The PDK used here is IHP SG13G2 with a modified .lib file: the timing, capacitance and power values were changed, while the .lef, .gds and wire RC files are unchanged. All results below are for the modified .lib, and differ from what the original PDK gives.

$ cat config.mk
export PLATFORM = ihp-sg13g2
export DESIGN_NAME = swreg_commit_ctrl
export DESIGN_NICKNAME = d
export VERILOG_FILES = /design/src/rtl/swreg_commit_ctrl.sv
export SDC_FILE = /design/constraint.sdc
export NUM_CORES = 1
export LEC_CHECK = 0
export BUFFER_PORTS_ARGS = -buffer_cell sg13g2_buf_4
export CORE_AREA = 18 18 227 230
export DETAILED_ROUTE_END_ITERATION = 10
export DIE_AREA = 0 0 245 248
export GPL_TIMING_DRIVEN = 1
export LIB_FILES = /design/modified/sg13g2_stdcell_typ_1p20V_25C.lib
export PLACE_DENSITY = 0.84
export SLEW_MARGIN = 0
export SYNTH_ARGS = -nofsm -noshare
export SYNTH_HDL_FRONTEND = slang
export SYNTH_SLANG_ARGS = --single-unit
$ cat constraint.sdc
create_clock -name OPB_Clk -period 2.1 [get_ports OPB_Clk]
set_clock_uncertainty 0.2 [all_clocks]
set_input_delay 0.42 -clock OPB_Clk [delete_from_list [all_inputs] [get_ports OPB_Clk]]
set_output_delay 0.42 -clock OPB_Clk [all_outputs]
set_load 0.01 [all_outputs]
$ cat src/rtl/swreg_commit_ctrl.sv
// OPB slave with staging/active software register pairs. A COMMIT write arms a
// one-cycle copy of every staging word into the active bank on the next user_sync.
module swreg_commit_ctrl #(
    parameter logic [31:0] C_BASEADDR   = 32'h01001200,
    parameter logic [31:0] C_HIGHADDR   = 32'h010012FF,
    parameter int          C_NUM_REGS   = 4,
    parameter int          C_OPB_AWIDTH = 32,
    parameter int          C_OPB_DWIDTH = 32
) (
    input  logic                        OPB_Clk,
    input  logic                        OPB_Rst_n,
    input  logic [0:C_OPB_AWIDTH-1]     OPB_ABus,
    input  logic [0:C_OPB_DWIDTH/8-1]   OPB_BE,
    input  logic [0:C_OPB_DWIDTH-1]     OPB_DBus,
    input  logic                        OPB_RNW,
    input  logic                        OPB_select,
    input  logic                        OPB_seqAddr,
    output logic [0:C_OPB_DWIDTH-1]     Sl_DBus,
    output logic                        Sl_errAck,
    output logic                        Sl_retry,
    output logic                        Sl_toutSup,
    output logic                        Sl_xferAck,
    output logic [C_NUM_REGS*32-1:0]    user_data_out,
    output logic                        user_update,
    input  logic                        user_sync,
    output logic                        commit_pending
);
    typedef enum logic [1:0] {IDLE, PEND, APPLY} state_t;

    state_t                       state;
    logic [31:0]                  addr, wdata, offset, rdata;
    logic [3:0]                   be;
    logic                         hit, acc, wr, rd, ack_done;
    logic                         ctrl_wr, do_commit, do_abort, do_clr;
    logic [C_NUM_REGS-1:0][31:0]  stage, active;
    logic [15:0]                  commit_cnt;
    logic                         overrun;
    logic [2:0]                   active_sel;
    logic                         unused;

    // Big-endian OPB vectors land here with bit 0 as MSB, so be[i] covers wdata[8i+7:8i].
    assign addr   = OPB_ABus;
    assign wdata  = OPB_DBus;
    assign be     = OPB_BE;
    assign offset = addr - C_BASEADDR;
    assign unused = OPB_seqAddr;

    assign hit = OPB_select && (addr >= C_BASEADDR) && (addr <= C_HIGHADDR);
    assign acc = hit && !ack_done;
    assign wr  = acc && !OPB_RNW;
    assign rd  = acc && OPB_RNW;

    assign ctrl_wr   = wr && (offset == 32'h40);
    assign do_abort  = ctrl_wr && wdata[1];
    assign do_commit = ctrl_wr && wdata[0] && !wdata[1];
    assign do_clr    = ctrl_wr && wdata[2];

    assign Sl_errAck     = 1'b0;
    assign Sl_retry      = 1'b0;
    assign Sl_toutSup    = 1'b0;
    assign user_data_out = active;

    always_comb begin
        rdata = '0;
        for (int k = 0; k < C_NUM_REGS; k++)
            if (offset == 32'(4 * k)) rdata = stage[k];
        if (offset == 32'h40) rdata = {commit_cnt, 14'd0, overrun, commit_pending};
        if (offset == 32'h44) rdata = {29'd0, active_sel};
        if (offset == 32'h48)
            for (int k = 0; k < C_NUM_REGS; k++)
                if (active_sel == 3'(k)) rdata = active[k];
    end

    always_ff @(posedge OPB_Clk or negedge OPB_Rst_n) begin
        if (!OPB_Rst_n) begin
            Sl_xferAck <= 1'b0;
            Sl_DBus    <= '0;
            ack_done   <= 1'b0;
            active_sel <= '0;
        end else begin
            Sl_xferAck <= acc;
            Sl_DBus    <= rd ? rdata : '0;
            // One ack per select assertion; re-arm only once the master drops select.
            if (!OPB_select) ack_done <= 1'b0;
            else if (acc)    ack_done <= 1'b1;
            if (wr && offset == 32'h44) active_sel <= wdata[2:0];
        end
    end

    always_ff @(posedge OPB_Clk or negedge OPB_Rst_n) begin
        if (!OPB_Rst_n) begin
            stage <= '0;
        end else begin
            for (int k = 0; k < C_NUM_REGS; k++)
                for (int b = 0; b < 4; b++)
                    if (wr && offset == 32'(4 * k) && be[b])
                        stage[k][8*b +: 8] <= wdata[8*b +: 8];
        end
    end

    always_ff @(posedge OPB_Clk or negedge OPB_Rst_n) begin
        if (!OPB_Rst_n) begin
            state          <= IDLE;
            active         <= '0;
            commit_cnt     <= '0;
            overrun        <= 1'b0;
            user_update    <= 1'b0;
            commit_pending <= 1'b0;
        end else begin
            user_update <= 1'b0;
            if (do_clr) overrun <= 1'b0;
            case (state)
                IDLE: if (do_commit) begin
                    state          <= PEND;
                    commit_pending <= 1'b1;
                end
                PEND: if (do_abort) begin
                    state          <= IDLE;
                    commit_pending <= 1'b0;
                end else begin
                    if (do_commit) overrun <= 1'b1;
                    // Nonblocking copy: a STAGE write on this same edge stays staged.
                    if (user_sync) begin
                        state       <= APPLY;
                        active      <= stage;
                        user_update <= 1'b1;
                        commit_cnt  <= commit_cnt + 16'd1;
                    end
                end
                APPLY: begin
                    if (do_commit) overrun <= 1'b1;
                    state          <= IDLE;
                    commit_pending <= 1'b0;
                end
                default: state <= IDLE;
            endcase
        end
    end
endmodule

$ cat ihp-sg13g2_excerpts/config.mk
# Excerpt of ihp-sg13g2/config.mk
# A value set with ?= is a default, which the design's own settings replace.
export DONT_USE_CELLS += \
sg13g2_lgcp_1 \
sg13g2_sighold \
sg13g2_slgcp_1 \
sg13g2_dfrbp_2
export IO_PLACER_V ?= Metal2
export IO_PLACER_H ?= Metal3
export MIN_ROUTING_LAYER    ?= Metal2
export MAX_ROUTING_LAYER    ?= Metal5
$ cat ihp-sg13g2_excerpts/tech.lef
# Excerpt of ihp-sg13g2/lef/sg13g2_tech.lef
LAYER Metal1
  TYPE ROUTING ;
  DIRECTION HORIZONTAL ;
  PITCH 0.42 ;
  WIDTH 0.16 ;
END Metal1
LAYER Metal2
  TYPE ROUTING ;
  DIRECTION VERTICAL ;
  PITCH 0.48 ;
  WIDTH 0.20 ;
END Metal2
LAYER Metal3
  TYPE ROUTING ;
  DIRECTION HORIZONTAL ;
  PITCH 0.42 ;
  WIDTH 0.20 ;
END Metal3
LAYER Metal4
  TYPE ROUTING ;
  DIRECTION VERTICAL ;
  PITCH 0.48 ;
  WIDTH 0.20 ;
END Metal4
LAYER Metal5
  TYPE ROUTING ;
  DIRECTION HORIZONTAL ;
  PITCH 0.42 ;
  WIDTH 0.20 ;
END Metal5
# Excerpt of ihp-sg13g2/lef/sg13g2_stdcell.lef
SITE CoreSite
  CLASS CORE ;
  SIZE 0.48 BY 3.78 ;
END CoreSite
$ cat ihp-sg13g2_excerpts/setRC.tcl
# Excerpt of ihp-sg13g2/setRC.tcl
# Resistance in kohm and capacitance in pF, per um of wire. Final timing uses extracted values instead.
set_layer_rc -layer Metal2 -resistance 2.53519E-03 -capacitance 1.69121E-04
set_layer_rc -layer Metal3 -resistance 1.54329E-03 -capacitance 1.82832E-04
set_layer_rc -layer Metal4 -resistance 6.31424E-04 -capacitance 1.66454E-04
set_layer_rc -layer Metal5 -resistance 6.84051E-04 -capacitance 8.57431E-05
set_wire_rc -signal -resistance 2.07259E-03 -capacitance 1.73072E-04
set_wire_rc -clock -resistance 2.48603E-03 -capacitance 1.44812E-04
$ cat ihp-sg13g2_excerpts/modified/cells.lib
/* modified .lib (not the original values) */
/* Excerpt of the modified library that the flow read. Cells: for some kinds of gate, the type with
   the most instances after synthesis (run 1). It also covers part of the worst setup path after
   synthesis (run 1). Delay tables are given for some arcs of that path, cut to the rows and columns
   near its slews and loads. Of an arc's conditions, only those that set its delay on the path are
   kept. The other tables are samples, cut to their first index points. Everything else is left out.
   */
/* /design/modified/sg13g2_stdcell_typ_1p20V_25C.lib (modified) */
library (sg13g2_stdcell_typ_1p20V_25C) {
  delay_model : table_lookup;
  capacitive_load_unit (1,pf);
  leakage_power_unit : "1pW";
  time_unit : "1ns";
  voltage_unit : "1V";
  nom_voltage : 1.2;
  power_lut_template (POWER_7x7ds1) {
    variable_1 : input_transition_time;
    variable_2 : total_output_net_capacitance;
  }
  lu_table_template (TIMING_DELAY_7x7ds1) {
    variable_1 : input_net_transition;
    variable_2 : total_output_net_capacitance;
  }
  power_lut_template (passive_POWER_7x1ds1) {
    variable_1 : input_transition_time;
  }
  cell (sg13g2_a21oi_1) {
    area : 9.072;
    cell_leakage_power : 96.1607;
    pin (Y) {
      direction : "output";
      function : "!((A1*A2)+B1)";
      timing () {
        related_pin : "A1";
        timing_sense : negative_unate;
        timing_type : combinational;
        cell_rise (TIMING_DELAY_7x7ds1) {
          index_1 ("0.0186, 0.0966, 0.174");
          index_2 ("0.001, 0.0234");
          values ( \
            "0.0295534, 0.112583", \
            "0.0457681, 0.133032", \
            "0.0546441, 0.150225" \
          );
        }
      }
      internal_power () {
        related_pin : "B1";
        rise_power (POWER_7x7ds1) {
          index_1 ("0.0186, 0.0966");
          index_2 ("0.001, 0.0234");
          values ( \
            "0.00235911, 0.00282981", \
            "0.00229658, 0.00256801" \
          );
        }
      }
    }
    pin (A1) {
      direction : "input";
      capacitance : 0.00310434;
    }
    pin (A2) {
      direction : "input";
      capacitance : 0.00314097;
    }
    pin (B1) {
      direction : "input";
      capacitance : 0.00296464;
    }
  }
  cell (sg13g2_and2_1) {
    area : 9.072;
    cell_leakage_power : 92.1987;
    pin (X) {
      direction : "output";
      function : "(A*B)";
      timing () {
        related_pin : "A";
        timing_sense : positive_unate;
        timing_type : combinational;
        cell_rise (TIMING_DELAY_7x7ds1) {
          index_1 ("0.0186, 0.0966, 0.174");
          index_2 ("0.001, 0.0234, 0.039");
          values ( \
            "0.0656345, 0.133731, 0.176997", \
            "0.0975023, 0.166563, 0.209753", \
            "0.118415, 0.188293, 0.231708" \
          );
        }
      }
    }
    pin (A) {
      direction : "input";
      capacitance : 0.00264426;
    }
    pin (B) {
      direction : "input";
      capacitance : 0.00263756;
    }
  }
  cell (sg13g2_buf_1) {
    area : 7.2576;
    cell_leakage_power : 101.492;
    pin (X) {
      direction : "output";
      function : "A";
      timing () {
        related_pin : "A";
        timing_sense : positive_unate;
        timing_type : combinational;
        cell_fall (TIMING_DELAY_7x7ds1) {
          index_1 ("0.0186, 0.0966, 0.174");
          index_2 ("0.001, 0.0234");
          values ( \
            "0.030038, 0.0614979", \
            "0.0487243, 0.0810175", \
            "0.06009, 0.0931745" \
          );
        }
      }
    }
    pin (A) {
      direction : "input";
      capacitance : 0.00208232;
    }
  }
  cell (sg13g2_dfrbpq_1) {
    area : 48.9888;
    cell_leakage_power : 525.831;
    pin (Q) {
      direction : "output";
      function : "IQ";
      timing () {
        related_pin : "CLK";
        timing_sense : non_unate;
        timing_type : rising_edge;
        cell_rise (TIMING_DELAY_7x7ds1) {
          index_1 ("0.0186, 0.0966");
          index_2 ("0.001, 0.0234, 0.039");
          values ( \
            "0.103166, 0.146227, 0.174816", \
            "0.127963, 0.171403, 0.200068" \
          );
        }
      }
    }
    pin (CLK) {
      direction : "input";
      capacitance : 0.00238192;
      internal_power () {
        rise_power (passive_POWER_7x1ds1) {
          index_1 ("0.0186, 0.0966");
          values ( \
            "0.0142504, 0.013752" \
          );
        }
      }
    }
    pin (D) {
      direction : "input";
      capacitance : 0.00122087;
    }
    pin (RESET_B) {
      direction : "input";
      capacitance : 0.00437453;
    }
    ff (IQ,IQN) {
      clear : "RESET_B'";
      clocked_on : "CLK";
      next_state : "D";
    }
  }
  cell (sg13g2_inv_1) {
    area : 5.4432;
    cell_leakage_power : 74.3438;
    pin (Y) {
      direction : "output";
      function : "!(A)";
      timing () {
        related_pin : "A";
        timing_sense : negative_unate;
        timing_type : combinational;
        cell_rise (TIMING_DELAY_7x7ds1) {
          index_1 ("0.0186, 0.0966, 0.174");
          index_2 ("0.001, 0.0234");
          values ( \
            "0.0152179, 0.0628237", \
            "0.0294767, 0.0942605", \
            "0.0365999, 0.119162" \
          );
        }
      }
    }
    pin (A) {
      direction : "input";
      capacitance : 0.00312552;
    }
  }
  cell (sg13g2_mux2_1) {
    area : 18.144;
    cell_leakage_power : 238.949;
    pin (X) {
      direction : "output";
      function : "(!S*A0)+(S*A1)";
      timing () {
        related_pin : "S";
        timing_sense : negative_unate;
        timing_type : combinational;
        when : "(A0 * !A1)";
        cell_fall (TIMING_DELAY_7x7ds1) {
          index_1 ("0.0966, 0.174, 0.3294, 0.6408");
          index_2 ("0.001, 0.0234");
          values ( \
            "0.0980354, 0.135658", \
            "0.110162, 0.147717", \
            "0.127556, 0.165165", \
            "0.152998, 0.190621" \
          );
        }
      }
      internal_power () {
        related_pin : "S";
        rise_power (POWER_7x7ds1) {
          index_1 ("0.0186, 0.0966, 0.174");
          index_2 ("0.001, 0.0234");
          values ( \
            "0.0108921, 0.0113488", \
            "0.0107825, 0.0112161", \
            "0.0107451, 0.0110937" \
          );
        }
      }
    }
    pin (A0) {
      direction : "input";
      capacitance : 0.00311422;
    }
    pin (A1) {
      direction : "input";
      capacitance : 0.00323076;
    }
    pin (S) {
      direction : "input";
      capacitance : 0.00565635;
    }
  }
  cell (sg13g2_nand2b_1) {
    area : 9.072;
    cell_leakage_power : 169.776;
    pin (Y) {
      direction : "output";
      function : "!(!A_N*B)";
    }
    pin (A_N) {
      direction : "input";
      capacitance : 0.0017489;
    }
    pin (B) {
      direction : "input";
      capacitance : 0.00235979;
    }
  }
  cell (sg13g2_nand4_1) {
    area : 10.8864;
    pin (Y) {
      direction : "output";
      function : "!(A*B*C*D)";
      timing () {
        related_pin : "D";
        timing_sense : negative_unate;
        timing_type : combinational;
        cell_fall (TIMING_DELAY_7x7ds1) {
          index_1 ("0.0186, 0.0966");
          index_2 ("0.001, 0.0234");
          values ( \
            "0.0680242, 0.21393", \
            "0.0892111, 0.237788" \
          );
        }
      }
    }
    pin (A) {
      direction : "input";
      capacitance : 0.0022394;
    }
    pin (B) {
      direction : "input";
      capacitance : 0.00234807;
    }
    pin (C) {
      direction : "input";
      capacitance : 0.00236267;
    }
    pin (D) {
      direction : "input";
      capacitance : 0.00233949;
    }
  }
  cell (sg13g2_nor2_1) {
    area : 7.2576;
    cell_leakage_power : 87.0697;
    pin (Y) {
      direction : "output";
      function : "!(A+B)";
    }
    pin (A) {
      direction : "input";
      capacitance : 0.00231092;
    }
    pin (B) {
      direction : "input";
      capacitance : 0.00221849;
    }
  }
  cell (sg13g2_nor2b_1) {
    area : 9.072;
    pin (Y) {
      direction : "output";
      function : "!(A+!B_N)";
      timing () {
        related_pin : "B_N";
        timing_sense : positive_unate;
        timing_type : combinational;
        cell_rise (TIMING_DELAY_7x7ds1) {
          index_1 ("0.0186, 0.0966");
          index_2 ("0.001, 0.0234, 0.039");
          values ( \
            "0.0682961, 0.193039, 0.278344", \
            "0.100158, 0.225136, 0.310703" \
          );
        }
      }
    }
    pin (A) {
      direction : "input";
      capacitance : 0.00222184;
    }
    pin (B_N) {
      direction : "input";
      capacitance : 0.00172211;
    }
  }
  cell (sg13g2_o21ai_1) {
    area : 9.072;
    cell_leakage_power : 134.238;
    pin (Y) {
      direction : "output";
      function : "!((A1+A2)*B1)";
      timing () {
        related_pin : "A1";
        timing_sense : negative_unate;
        timing_type : combinational;
        cell_rise (TIMING_DELAY_7x7ds1) {
          index_1 ("0.0186, 0.0966");
          index_2 ("0.001, 0.0234");
          values ( \
            "0.0401049, 0.134176", \
            "0.057209, 0.153619" \
          );
        }
      }
    }
    pin (A1) {
      direction : "input";
      capacitance : 0.00279839;
    }
    pin (A2) {
      direction : "input";
      capacitance : 0.0027727;
    }
    pin (B1) {
      direction : "input";
      capacitance : 0.00266399;
    }
  }
  cell (sg13g2_or3_1) {
    area : 12.7008;
    cell_leakage_power : 113.388;
    pin (X) {
      direction : "output";
      function : "(A+B+C)";
    }
    pin (A) {
      direction : "input";
      capacitance : 0.00230886;
    }
    pin (B) {
      direction : "input";
      capacitance : 0.00224959;
    }
    pin (C) {
      direction : "input";
      capacitance : 0.00213874;
    }
  }
  cell (sg13g2_or4_1) {
    area : 14.5152;
    pin (X) {
      direction : "output";
      function : "(A+B+C+D)";
      timing () {
        related_pin : "A";
        timing_sense : positive_unate;
        timing_type : combinational;
        cell_fall (TIMING_DELAY_7x7ds1) {
          index_1 ("0.0186, 0.0966");
          index_2 ("0.001, 0.0234, 0.039");
          values ( \
            "0.128564, 0.188571, 0.216905", \
            "0.146632, 0.206625, 0.235454" \
          );
        }
      }
    }
    pin (A) {
      direction : "input";
      capacitance : 0.00230319;
    }
    pin (B) {
      direction : "input";
      capacitance : 0.00222246;
    }
    pin (C) {
      direction : "input";
      capacitance : 0.00219331;
    }
    pin (D) {
      direction : "input";
      capacitance : 0.00212024;
    }
  }
  cell (sg13g2_tielo) {
    area : 7.2576;
    cell_leakage_power : 50.3278;
    pin (L_LO) {
      direction : "output";
      function : "0";
    }
  }
  cell (sg13g2_xnor2_1) {
    area : 14.5152;
    cell_leakage_power : 220.087;
    pin (Y) {
      direction : "output";
      function : "!(A^B)";
      timing () {
        related_pin : "A";
        timing_sense : non_unate;
        timing_type : combinational;
        cell_rise (TIMING_DELAY_7x7ds1) {
          index_1 ("0.0186, 0.0966");
          index_2 ("0.001, 0.0234");
          values ( \
            "0.0342695, 0.117441", \
            "0.0516208, 0.137707" \
          );
        }
      }
    }
    pin (A) {
      direction : "input";
      capacitance : 0.00607153;
    }
    pin (B) {
      direction : "input";
      capacitance : 0.00549537;
    }
  }
}
# results with the modified .lib
**After elaboration in Yosys (flattened, before gate mapping)**

Index checks and enable logic that the tools add are counted.

- Add/sub/neg operators: 2
- Magnitude comparators: 2
- Equality and inequality tests: 15
- Mux-type cells: 28
- Bitwise operators: 1
- Reductions and logical operators: 41

Operators by type and width:

| kind | number |
|---|---|
| 2-to-1 mux 32 bit | 12 |
| == test 32 x 7 -> 1 bit (second input constant) | 3 |
| == test 32 x 4 -> 1 bit (second input constant) | 2 |
| == test 32 x 3 -> 1 bit (second input constant) | 1 |
| greater-or-equal comparator 32 x 25 -> 1 bit (second input constant) | 1 |
| less-or-equal comparator 32 x 25 -> 1 bit (second input constant) | 1 |
| zero test 32 bit | 1 |
| subtractor 32 x 25 -> 32 bit (second input constant) | 1 |
| logical AND 1 bit | 31 |
| adder 16 x 1 -> 16 bit (second input constant) | 1 |
| 2-to-1 mux 1 bit | 10 |
| == test 3 x 2 -> 1 bit (second input constant) | 2 |
| 2-to-1 mux 2 bit | 3 |
| AND reduction 3 bit | 2 |
| != test 2 bit (second input constant) | 2 |
| one-hot mux 2 bit (2 select lines) | 1 |
| == test 3 x 1 -> 1 bit (second input constant) | 1 |
| zero test 1 bit | 3 |
| zero test 3 bit | 1 |
| != test 3 bit (second input constant) | 1 |
| one-hot mux 1 bit (3 select lines) | 1 |
| nonzero test 3 bit | 1 |
| == test 2 x 1 -> 1 bit (second input constant) | 1 |
| == test 2 bit (second input constant) | 1 |
| 5 further kinds | 5 |

- Bits in registers: 314
- Bits of input ports: 74
- Output and inout bits: 166

**Logic depth before layout (Yosys ltp)**

Gate-level depths: netlist (run 1).

- Depth after elaboration: 14
- Mapped depth: 10
- Mapped depth without buffers: 6

**Least setup slack after synthesis (run 1)**

No wires, ideal clock.

- Path kind: input -> register
- Start: input OPB_ABus[7] (netlist name)
- End: register active_sel[0]
- Arrival time: 1.197 ns
- Slack: 0.626 ns
- Stages on the path: 7
- Path buffers: 1
- Path through: nor2b_1 > nor2b_1 > nand4_1 > buf_1 > or4_1 > nor4_2 > mux2_1

- Longest elaborated chain between the ends: 6

RTL lines:

| what | line | text |
|---|---|---|
| start, declared | 12 | `input logic [0:C_OPB_AWIDTH-1] OPB_ABus,` |
| parallel branches: the longest is 5 deep, another holds subtractor 32 x 25 -> 32 bit | - |  |
| logical AND 1 bit (*) | 86 | `if (wr && offset == 32'h44) active_sel <= wdata[2:0];` |
| end signal, assigned | 86 |  |
| end, declared | 38 | `logic [2:0] active_sel;` |

Every way passes the cells marked *.
A chain may end at the register's enable or synchronous reset.

**Final worst setup path (run 1)**

- Start: input OPB_ABus[22] (netlist name)
- End: register active, in the netlist user_data_out[20]

- Longest elaborated chain between the ends: 9

RTL lines:

| what | line | text |
|---|---|---|
| parallel branches: the longest is 5 deep, another holds subtractor 32 x 25 -> 32 bit | - |  |
| logical AND 1 bit (*) | 53 | `assign ctrl_wr = wr && (offset == 32'h40);` |
| logical AND 1 bit (*) | 54 | `assign do_abort = ctrl_wr && wdata[1];` |
| inverter 1 bit (no source line) (*) | - |  |
| AND reduction 3 bit (no source line) (*) | - |  |
| end signal, assigned | 125 | `active <= stage;` |
| end, declared | 35 | `logic [C_NUM_REGS-1:0][31:0] stage, active;` |

Marked as above.

**The excerpt's cells in the synthesized netlist (run 1)**

Instances and area:

| cell | number | total area (µm²) |
|---|---|---|
| dfrbpq_1 | 314 | 15382.5 |
| mux2_1 | 259 | 4699.3 |
| a21oi_1 | 65 | 589.7 |
| nand2b_1 | 54 | 489.9 |
| buf_1 | 51 | 370.1 |
| nor2_1 | 37 | 268.5 |
| and2_1 | 36 | 326.6 |
| xnor2_1 | 16 | 232.2 |
| nand4_1 | 9 | 98.0 |
| o21ai_1 | 8 | 72.6 |
| or3_1 | 6 | 76.2 |
| nor2b_1 | 5 | 45.4 |
| inv_1 | 4 | 21.8 |
| or4_1 | 2 | 29.0 |
| tielo | 1 | 7.3 |
| types not in the excerpt (20) | 230 | 3564.5 |
| total | 1097 | 26273.6 |

**Cell delays on the worst setup path before layout (run 1)**

No wires, ideal clock.

- Path kind: input -> register
- Input arrival: 0.4200 ns

Arcs:

| cell | timing arc | transitions | input slew (ns) | fanout | load capacitance (pF) | arc delay (ns) |
|---|---|---|---|---|---|---|
| nor2b_1 | B_N -> Y | rise -> rise | 0.0000 | 2 | 0.0042 | 0.0784 |
| nor2b_1 | B_N -> Y | rise -> rise | 0.0505 | 2 | 0.0051 | 0.1041 |
| nand4_1 | D -> Y | rise -> fall | 0.0579 | 1 | 0.0021 | 0.0856 |
| buf_1 | A -> X | fall -> fall | 0.0624 | 5 | 0.0136 | 0.0585 |
| or4_1 | A -> X | fall -> fall | 0.0297 | 1 | 0.0044 | 0.1401 |
| nor4_2 | B -> Y | fall -> rise | 0.0320 | 3 | 0.0171 | 0.1972 |
| mux2_1 | S -> X | rise -> fall | 0.1954 | 1 | 0.0012 | 0.1130 |

- Arrival time: 1.1970 ns
- Required time: 1.8226 ns
- Slack: 0.6256 ns

# results with the modified .lib
==> out/results.txt, run 1 <==
Worst Tran Pin Value -> 0.626 ns
Reg clk slew, reported paths -> 0.01 ns
Most common cell in the synthesized netlist -> dfrbpq_1
Crit path max fanout -> 8
Die H -> 248 um
Max Buffers Root-to-Sink -> 3
Power Dens Cells -> 482 nW/um2
First-pass GRT wire length -> 86300 um
Max-Cap Viols -> 0
H-tree levels -> 3
Initial Util -> 0.607
Share of cells above drive strength 1 -> 0.212
Initial DRC Count -> 736
CTS Root Cell -> buf_8
Register bit total from synthesis -> 314
Total CTS buffers -> 49
Crit end category -> flop
Clock power share -> 0.315
Vias per inst -> 6.99
Post-synthesis cell type count -> 35
Area growth syn-to-layout -> 24.0%
Top cell type by total area after synthesis -> dfrbpq_1
Worst EP required -> 1.98 ns
Crit-path cells -> buf_4, nor2b_1, nand4_1, buf_1, nor3_1, a21oi_1, buf_1, buf_1, mux2_1
Slowest CP cell -> nand4_1
Area contributors post-synth -> dfrbpq_1, mux2_1, mux4_1
Final period util -> 0.872
Hold_ws -> -0.000527 ns
Post-detail-place hpwl -> 44000 um
Synth Flop Type -> dfrbpq_1
Clk sinks -> 314
Nets@finish -> 1553
Setup bufs post-CTS -> 0
Most used cell, CP -> buf_1
ANT nets after route -> 0
CP peak stage delay -> 0.23 ns
Sw Ratio -> 0.108
Ys Warns -> 1
Remaining DRCs -> 0
RSZ-0062 raised after global routing -> no
Fin. max-slew vios -> 0
Synthesized instance count -> 1097
Final setup vio count -> 0
Max_slew headroom -> 0.751
Total iterations of the first detailed-routing run -> 4
Final wirelength -> 58700 um
Reg power frac -> 0.668
Synthesized area per cell -> 24.0 um2
Post-Syn Area -> 26300 um2
Most common library cells after synthesis -> dfrbpq_1, mux2_1, a21oi_1
Global placer's final weighted congestion -> 0.540
Worst Setup Start Kind -> input port
DIE WIDTH -> 245 um
Num ports -> 240
Vias -> 10300
TNS Setup -> 0 ns
Tap cell count -> 0
Worst-Skew Late Latency -> 0.15 ns
Endpoints failing hold -> 2
Fill cells -> 1603
CTS tree -> done
Number of global-route vias before repair -> 10500
# resized after CTS -> 0
Gr usage total -> 0.125
NetSw -> 1690 uW
Row Count -> 55
Placeable Area -> 43300 um2
Die area -> 60800 um2
Fmax -> 546 MHz
Status -> finished, violations left
Pins over their fanout limit -> 0
Violated checks -> hold timing
Routed WL per cell -> 39.7 um
WP data arrival -> 1.71 ns
Ant diodes -> 0
Seq/Total Area, Yosys -> 0.585
Pint -> 14000 uW
Largest net degree at the start of global routing -> 9
Initial antenna violation count -> 0
Port Buf Inserts -> 235
CP Class -> in2reg
Worst vdd ir -> 9750 uV
Area share of the largest cell type after synthesis -> 0.585
Tmin final -> 1.83 ns
Gate power share -> 0.017
GRT Residual Overflow -> 0
Leak -> 0.878 uW
Hold/Removal Path Class -> reg2reg
-- critical path: cells and delay by family --
family / cells / cell delay (ns)
mux: 1 / 0.09
buf+inv: 4 / 0.39
compound gates: 1 / 0.21
simple gates: 3 / 0.60
-- cells by family (layout without fill, tap and decap cells) --
logic type,Yosys count,count (layout),synth area share
AO/OA/AOI/OAI,124,124,0.0505
AND/OR/NAND/NOR,249,249,0.0943
flip-flops,314,314,0.585
other,1,3,0.000276
XOR/XNOR,18,18,0.00994
buffers and inverters,100,479,0.0342
multiplexers,291,291,0.225
-- layout make-up --
cell class | instances | area [um2] | share of cell area
inverters | 4 | 21.8 | 0.000668
multi-input cells | 682 | 9990 | 0.306
tie cells | 3 | 21.8 | 0.000668
repair buffers | 425 | 5100 | 0.157
clock buffers | 50 | 2070 | 0.0636
flip-flops and latches | 314 | 15400 | 0.472
-- metrics by stage --
stage / cell area, um2 / setup slack, ns / power [uW] / std cells / util
detailed placement: 30000 / 0.160 / 10800 / 1396 / 0.693
finish: 32600 / 0.270 / 15700 / 1478 / 0.752
global placement: 30000 / 0.161 / 10800 / 1396 / 0.693
floorplan: 26300 / 0.626 / 10600 / 1099 / -
CTS: 32600 / 0.311 / 15700 / 1478 / 0.752
global route: 32600 / 0.203 / 15900 / 1478 / 0.752
-- sequential cells by signal (all words and copies together), names as in the netlist --
| register | flops |
|---|---|
| Sl_xferAck | 1 |
| user_update | 1 |
| active_sel | 3 |
| user_data_out | 128 |
| ack_done | 1 |
| Sl_DBus | 32 |
| state | 2 |
| commit_cnt | 16 |
| stage | 128 |
| commit_pending | 1 |
| overrun | 1 |
-- layer usage --
layer / up-vias / track usage / routed length [um]
Metal1: 5050 / - / -
Metal2: 4872 / 0.325 / 30800
Metal3: 400 / 0.185 / 24800
Metal4: 6 / 0.00655 / 3050
Metal5: - / 0 / 20
-- placed cells by master (no fill, tap or decap), types with 3 or more instances in the layout --
cell type / count
a221oi_1: 30
a21oi_1: 65
dlygate4sd3_1: 32
or2_1: 3
nand3_1: 30
mux2_1: 259
inv_1: 4
buf_16: 41
buf_1: 149
nand2b_1: 54
nor2_1: 37
buf_2: 8
nor4_2: 14
and4_1: 3
and2_1: 36
buf_8: 9
and3_1: 3
nand3b_1: 4
a22oi_1: 20
dfrbpq_1: 314
tielo: 3
or3_1: 6
mux4_1: 32
nor4_1: 12
xnor2_1: 16
o21ai_1: 8
nand4_1: 9
nor3_1: 9
nor2b_1: 5
buf_4: 236
nand2_1: 17
-- path summary, 6_finish.rpt --
check	startpoint	endpoint	slack (ns)	cells past startpoint
setup / recovery	OPB_ABus[22]	user_data_out[20]	0.27	9
hold / removal	stage[66]	stage[66]	-0.0005	1
setup reg to reg	commit_cnt[2]	commit_cnt[15]	0.68	6
max in group asynchronous	OPB_Rst_n	user_data_out[8]	1.04	5
hold reg to reg	stage[66]	stage[66]	-0.0005	1
min in group asynchronous	OPB_Rst_n	user_data_out[125]	0.20	1
-- timing repair --
action	in CTS	in global routing
setup endpoints to repair	0	0
hold buffers	32	0
hold endpoints to repair	25	0
-- power groups by stage --
| stage | Sequential, uW | Clock (uW) | Combinational [uW] |
|---|---|---|---|
| after CTS | 10500 | 4930 | 262 |
| after global routing | 10500 | 5150 | 284 |
| final | 10500 | 4940 | 264 |
| after global placement | 10500 | 0 | 255 |
| after detailed placement | 10500 | 0 | 261 |
| after floorplan | 10500 | 0 | 49.7 |
No activity file was read; power rests on OpenSTA's default activity.
==> inputs of run 2 (changes only) <==
REMOVE_ABC_BUFFERS = 1   (was default)
SLEW_MARGIN = 15   (was 0)
TNS_END_PERCENT = 1   (was default)
# results with the modified .lib
==> out/results.txt, run 2 (synthesis gave the netlist of run 1 again) <==
Status -> finished, violations left
Violated checks -> hold timing
Reg power frac -> 0.668
Share of cells above drive strength 1 -> 0.213
Worst Tran Pin Value -> 0.291 ns
Worst-Skew Late Latency -> 0.15 ns
Metal4 wire len -> 1760 um
Power Dens Cells -> 485 nW/um2
Tmin final -> 1.77 ns
Most frequent cells in the layout -> dfrbpq_1, mux2_1, buf_4, buf_1, a21oi_1
WHS Path Cells -> 1
First-pass GRT wire length -> 83700 um
Worst EP required -> 1.98 ns
Placed Instance Area -> 30000 um2
Tap cell count -> 0
CTS tree -> done
Fin. max-slew vios -> 0
Number of global-route vias before repair -> 10500
Global placer's final weighted congestion -> 0.544
Endpoints failing hold -> 1
Hold/Removal Path Class -> reg2reg
Path depth of the worst reg2reg path -> 6
Hold EP -> commit_cnt[12]
H-tree levels -> 3
Nets@finish -> 1538
CP Class -> in2reg
Pins over their fanout limit -> 0
Die H -> 248 um
Placeable Area -> 43300 um2
Min-delay src -> commit_cnt[12]
GRT Residual Overflow -> 0
# resized after CTS -> 0
Vias per inst -> 6.80
Max Buffers Root-to-Sink -> 3
Reg clk slew, reported paths -> 0.01 ns
Initial antenna violation count -> 0
Leak -> 0.887 uW
Crit end category -> flop
DIE WIDTH -> 245 um
Pint -> 14000 uW
Largest net degree at the start of global routing -> 9
RSZ-0062 raised after global routing -> no
Metal3 routed WL -> 24400 um
Worst vdd ir -> 8640 uV
Area growth syn-to-layout -> 23.1%
Final setup vio count -> 0
Ant diodes -> 0
Most common cell after layout, fill and taps aside -> dfrbpq_1
Max-Cap Viols -> 0
Final wirelength -> 55900 um
Port Buf Inserts -> 235
Gr usage total -> 0.120
Worst reg2reg path endpoint -> commit_cnt[15]
Gate power share -> 0.017
ANT nets after route -> 0
Initial Util -> 0.607
Vias -> 9952
Hold_ws -> -0.00145 ns
Clock power share -> 0.315
Post-route cell area -> 32300 um2
WP data arrival -> 1.65 ns
Routed WL per cell -> 38.2 um
Post-detail-place hpwl -> 42400 um
Setup bufs post-CTS -> 0
Crit path max fanout -> 8
Total CTS buffers -> 49
Die area -> 60800 um2
CTS Root Cell -> buf_8
Total iterations of the first detailed-routing run -> 4
NetSw -> 1700 uW
Initial DRC Count -> 588
Metal2 Routed Length -> 29700 um
Clk sinks -> 314
Worst reg2reg startpoint -> commit_cnt[4]
Reg2reg setup slack -> 0.74 ns
Remaining DRCs -> 0
Final period util -> 0.842
Worst Setup Start Kind -> input port
Sw Ratio -> 0.108
Fmax -> 565 MHz
Max_slew headroom -> 0.884
Num ports -> 240
Row Count -> 55
run 2: cell types whose count changed in the layout (fill, tap and decap cells not counted), sizes merged:
cell	delta
buf	+1
dlygate4sd3	-16
run 2: routing by layer:
metal / GRT usage / vias up / share of wire
Metal1: - / 5016 / -
Metal5: 0 / - / 0
Metal3: 0.187 / 259 / 0.44
Metal2: 0.302 / 4677 / 0.53
Metal4: 0.00461 / 0 / 0.032
run 2: critical path: stages:
cell	delay [ns]
buf_4	0.04
nor2b_1	0.13
nand4_1	0.19
buf_1	0.10
nor3_1	0.21
a21oi_1	0.15
buf_4	0.08
buf_1	0.11
buf_1	0.12
mux2_1	0.09
run 2: cell type report:
type / instances / area (um2)
Fill cell: 1617 / 11000
Sequential cell: 314 / 15400
Timing Repair Buffer: 410 / 4850
Tie cell: 3 / 21.8
Clock buffer: 50 / 2070
Multi-Input combinational cell: 682 / 9990
Inverter: 4 / 21.8
run 2: what timing repair did:
action                                 in CTS  in global routing
setup endpoints to repair                   0                  0
hold buffers                               16                  0
endpoints found under the hold margin      15                  0
run 2: worst max path at each step:
stage	endpoint	depth (start not counted)	start	slack [ns]
after floorplan	commit_cnt[11]	6	OPB_ABus[30]	-2.66
after global placement	user_data_out[57]	10	OPB_ABus[22]	0.30
after detailed placement	user_data_out[24]	10	OPB_ABus[22]	0.23
after CTS	user_data_out[120]	10	OPB_ABus[22]	0.39
after global routing	user_data_out[120]	10	OPB_ABus[22]	0.28
final	user_data_out[120]	10	OPB_ABus[22]	0.33
run 2: metrics by stage:
| step | worst slack, ns | total power [uW] | setup TNS (ns) | cells | util |
|---|---|---|---|---|---|
| global route | 0.282 | 15900 | 0 | 1463 | 0.747 |
| finish | 0.331 | 15700 | 0 | 1463 | 0.747 |
| CTS | 0.385 | 15700 | 0 | 1463 | 0.747 |
| detailed placement | 0.233 | 10800 | 0 | 1397 | 0.693 |
| floorplan | -2.66 | 10600 | -372.95 | 1003 | - |
| global placement | 0.299 | 10800 | 0 | 1397 | 0.693 |
run 2: power groups by stage:
| stage | Clock [uW] | Combinational [uW] | Sequential (uW) |
|---|---|---|---|
| finish | 4950 | 263 | 10500 |
| detailed placement | 0 | 260 | 10500 |
| global placement | 0 | 254 | 10500 |
| global route | 5150 | 283 | 10500 |
| CTS | 4950 | 261 | 10500 |
| floorplan | 0 | 33.6 | 10500 |
==> inputs of run 3 (changes only) <==
CORE_AREA = 18 18 246 249   (was 18 18 227 230)
DIE_AREA = 0 0 264 267   (was 0 0 245 248)
PLACE_DENSITY = 0.75   (was 0.84)
clock period = 1.6 ns   (was 2.1 ns; I/O delays follow)
# results with the modified .lib
==> out/results.txt, run 3 (synthesis gave the netlist of run 1 again) <==
Status -> finished, violations left
Violated checks -> hold timing
Hold/Removal Path Class -> reg2reg
Routed WL per cell -> 38.0 um
Number of global-route vias before repair -> 10800
WP data arrival -> 1.35 ns
Remaining DRCs -> 0
Placeable Area -> 51600 um2
Final worst slack -> 0.126 ns
H-tree levels -> 3
Gr usage total -> 0.104
Placed cell count -> 1425
CTS Root Cell -> buf_8
Num ports -> 240
Vias -> 9974
Placed Instance Area -> 30500 um2
Fmax -> 678 MHz
Crit end category -> flop
Fin cells -> 1494
Power Dens Cells -> 628 nW/um2
Nets@finish -> 1569
Clk sinks -> 314
Vias per inst -> 6.68
Hold_ws -> -0.00125 ns
Die H -> 267 um
Core Util, Final -> 0.636
Tap cell count -> 0
Tmin final -> 1.47 ns
Dpl ws -> -0.0366 ns
Ant diodes -> 0
Metal3 routed WL -> 25400 um
Worst EP required -> 1.48 ns
RSZ-0062 raised after global routing -> no
CTS tree -> done
Final period util -> 0.921
Pins over their fanout limit -> 0
Final wirelength -> 56800 um
Most common cell after layout, fill and taps aside -> dfrbpq_1
Die area -> 70500 um2
Max_slew headroom -> 0.859
Area of the multi-input gates -> 9990 um2
Leak -> 1.31 uW
Worst Setup Start Kind -> input port
Post-detail-place hpwl -> 43200 um
Initial DRC Count -> 541
Register area -> 15400 um2
Initial antenna violation count -> 0
Setup bufs post-CTS -> 0
Final setup vio count -> 0
Fin. max-slew vios -> 0
Most frequent cells in the layout -> dfrbpq_1, mux2_1, buf_4, buf_1, a21oi_1
Reg clk slew, reported paths -> 0.01 ns
First-pass GRT wire length -> 85000 um
Worst vdd ir -> 22900 uV
Share of cells above drive strength 1 -> 0.248
Max-Cap Viols -> 0
Largest net degree at the start of global routing -> 9
Initial Util -> 0.509
Post-route cell area -> 32800 um2
Endpoints failing hold -> 3
Crit path max fanout -> 8
CP Class -> in2reg
Row Count -> 60
Total CTS buffers -> 49
Fill cells -> 2294
Worst Tran Pin Value -> 0.354 ns
Area growth syn-to-layout -> 25.0%
GRT Residual Overflow -> 0
DIE WIDTH -> 264 um
ANT nets after route -> 0
Max Buffers Root-to-Sink -> 3
Metal2 Routed Length -> 29600 um
Total iterations of the first detailed-routing run -> 5
Worst-Skew Late Latency -> 0.16 ns
Global placer's final weighted congestion -> 0.530
Port Buf Inserts -> 235
Metal4 wire len -> 1690 um
-- run 3: cell types whose count changed in the layout (fill, tap and decap cells not counted), sizes merged --
| cell | before | now |
|---|---|---|
| dlygate4sd3 | 16 | 19 |
| buf | 444 | 472 |
-- run 3: final timing paths --
check | cells after the start | start | endpoint | slack [ns]
max | 8 | OPB_ABus[12] | stage[51] | 0.13
min | 1 | commit_cnt[7] | commit_cnt[7] | -0.001
max reg2reg | 6 | commit_cnt[3] | commit_cnt[15] | 0.20
min reg2reg | 1 | commit_cnt[7] | commit_cnt[7] | -0.001
max in group asynchronous | 4 | OPB_Rst_n | user_data_out[2] | 0.70
min in group asynchronous | 2 | OPB_Rst_n | Sl_DBus[16] | 0.15
-- run 3: critical path, cell delays in order --
cell and delay [ns]:
buf_4 0.03, nor4_2 0.17, nand2_1 0.11, or4_1 0.18, buf_1 0.09, nor4_1 0.20
buf_2 0.13, mux2_1 0.11
-- run 3: metal layers --
metal,share of wire,up-vias,GRT usage
Metal5,0.00026,-,0
Metal4,0.030,2,0.00265
Metal3,0.45,224,0.169
Metal2,0.52,4648,0.252
Metal1,-,5100,-
-- run 3: final cells by class --
cell class / instances / share of cell area
multi-input cells: 682 / 0.304
clock buffers: 50 / 0.0631
tie cells: 3 / 0.000663
repair buffers: 441 / 0.163
flip-flops and latches: 314 / 0.469
inverters: 4 / 0.000663
-- run 3: where the power goes --
| part | internal, uW | total, uW | switching (uW) |
|---|---|---|---|
| Clock | 4480 | 6480 | 2000 |
| Sequential | 13800 | 13800 | 0.00000442 |
| Combinational | 146 | 360 | 214 |
-- run 3: stage by stage --
| stage | TNS (ns) | power [uW] |
|---|---|---|
| global route | 0 | 20900 |
| finish | 0 | 20600 |
| floorplan | -482.45 | 13900 |
| detailed placement | -0.373 | 14200 |
| global placement | -0.180 | 14200 |
| CTS | 0 | 20600 |
-- run 3: what timing repair did --
action                                 CTS  global route
endpoints found under the hold margin   17             0
gates resized for setup                  0             0
hold buffers                            19             0
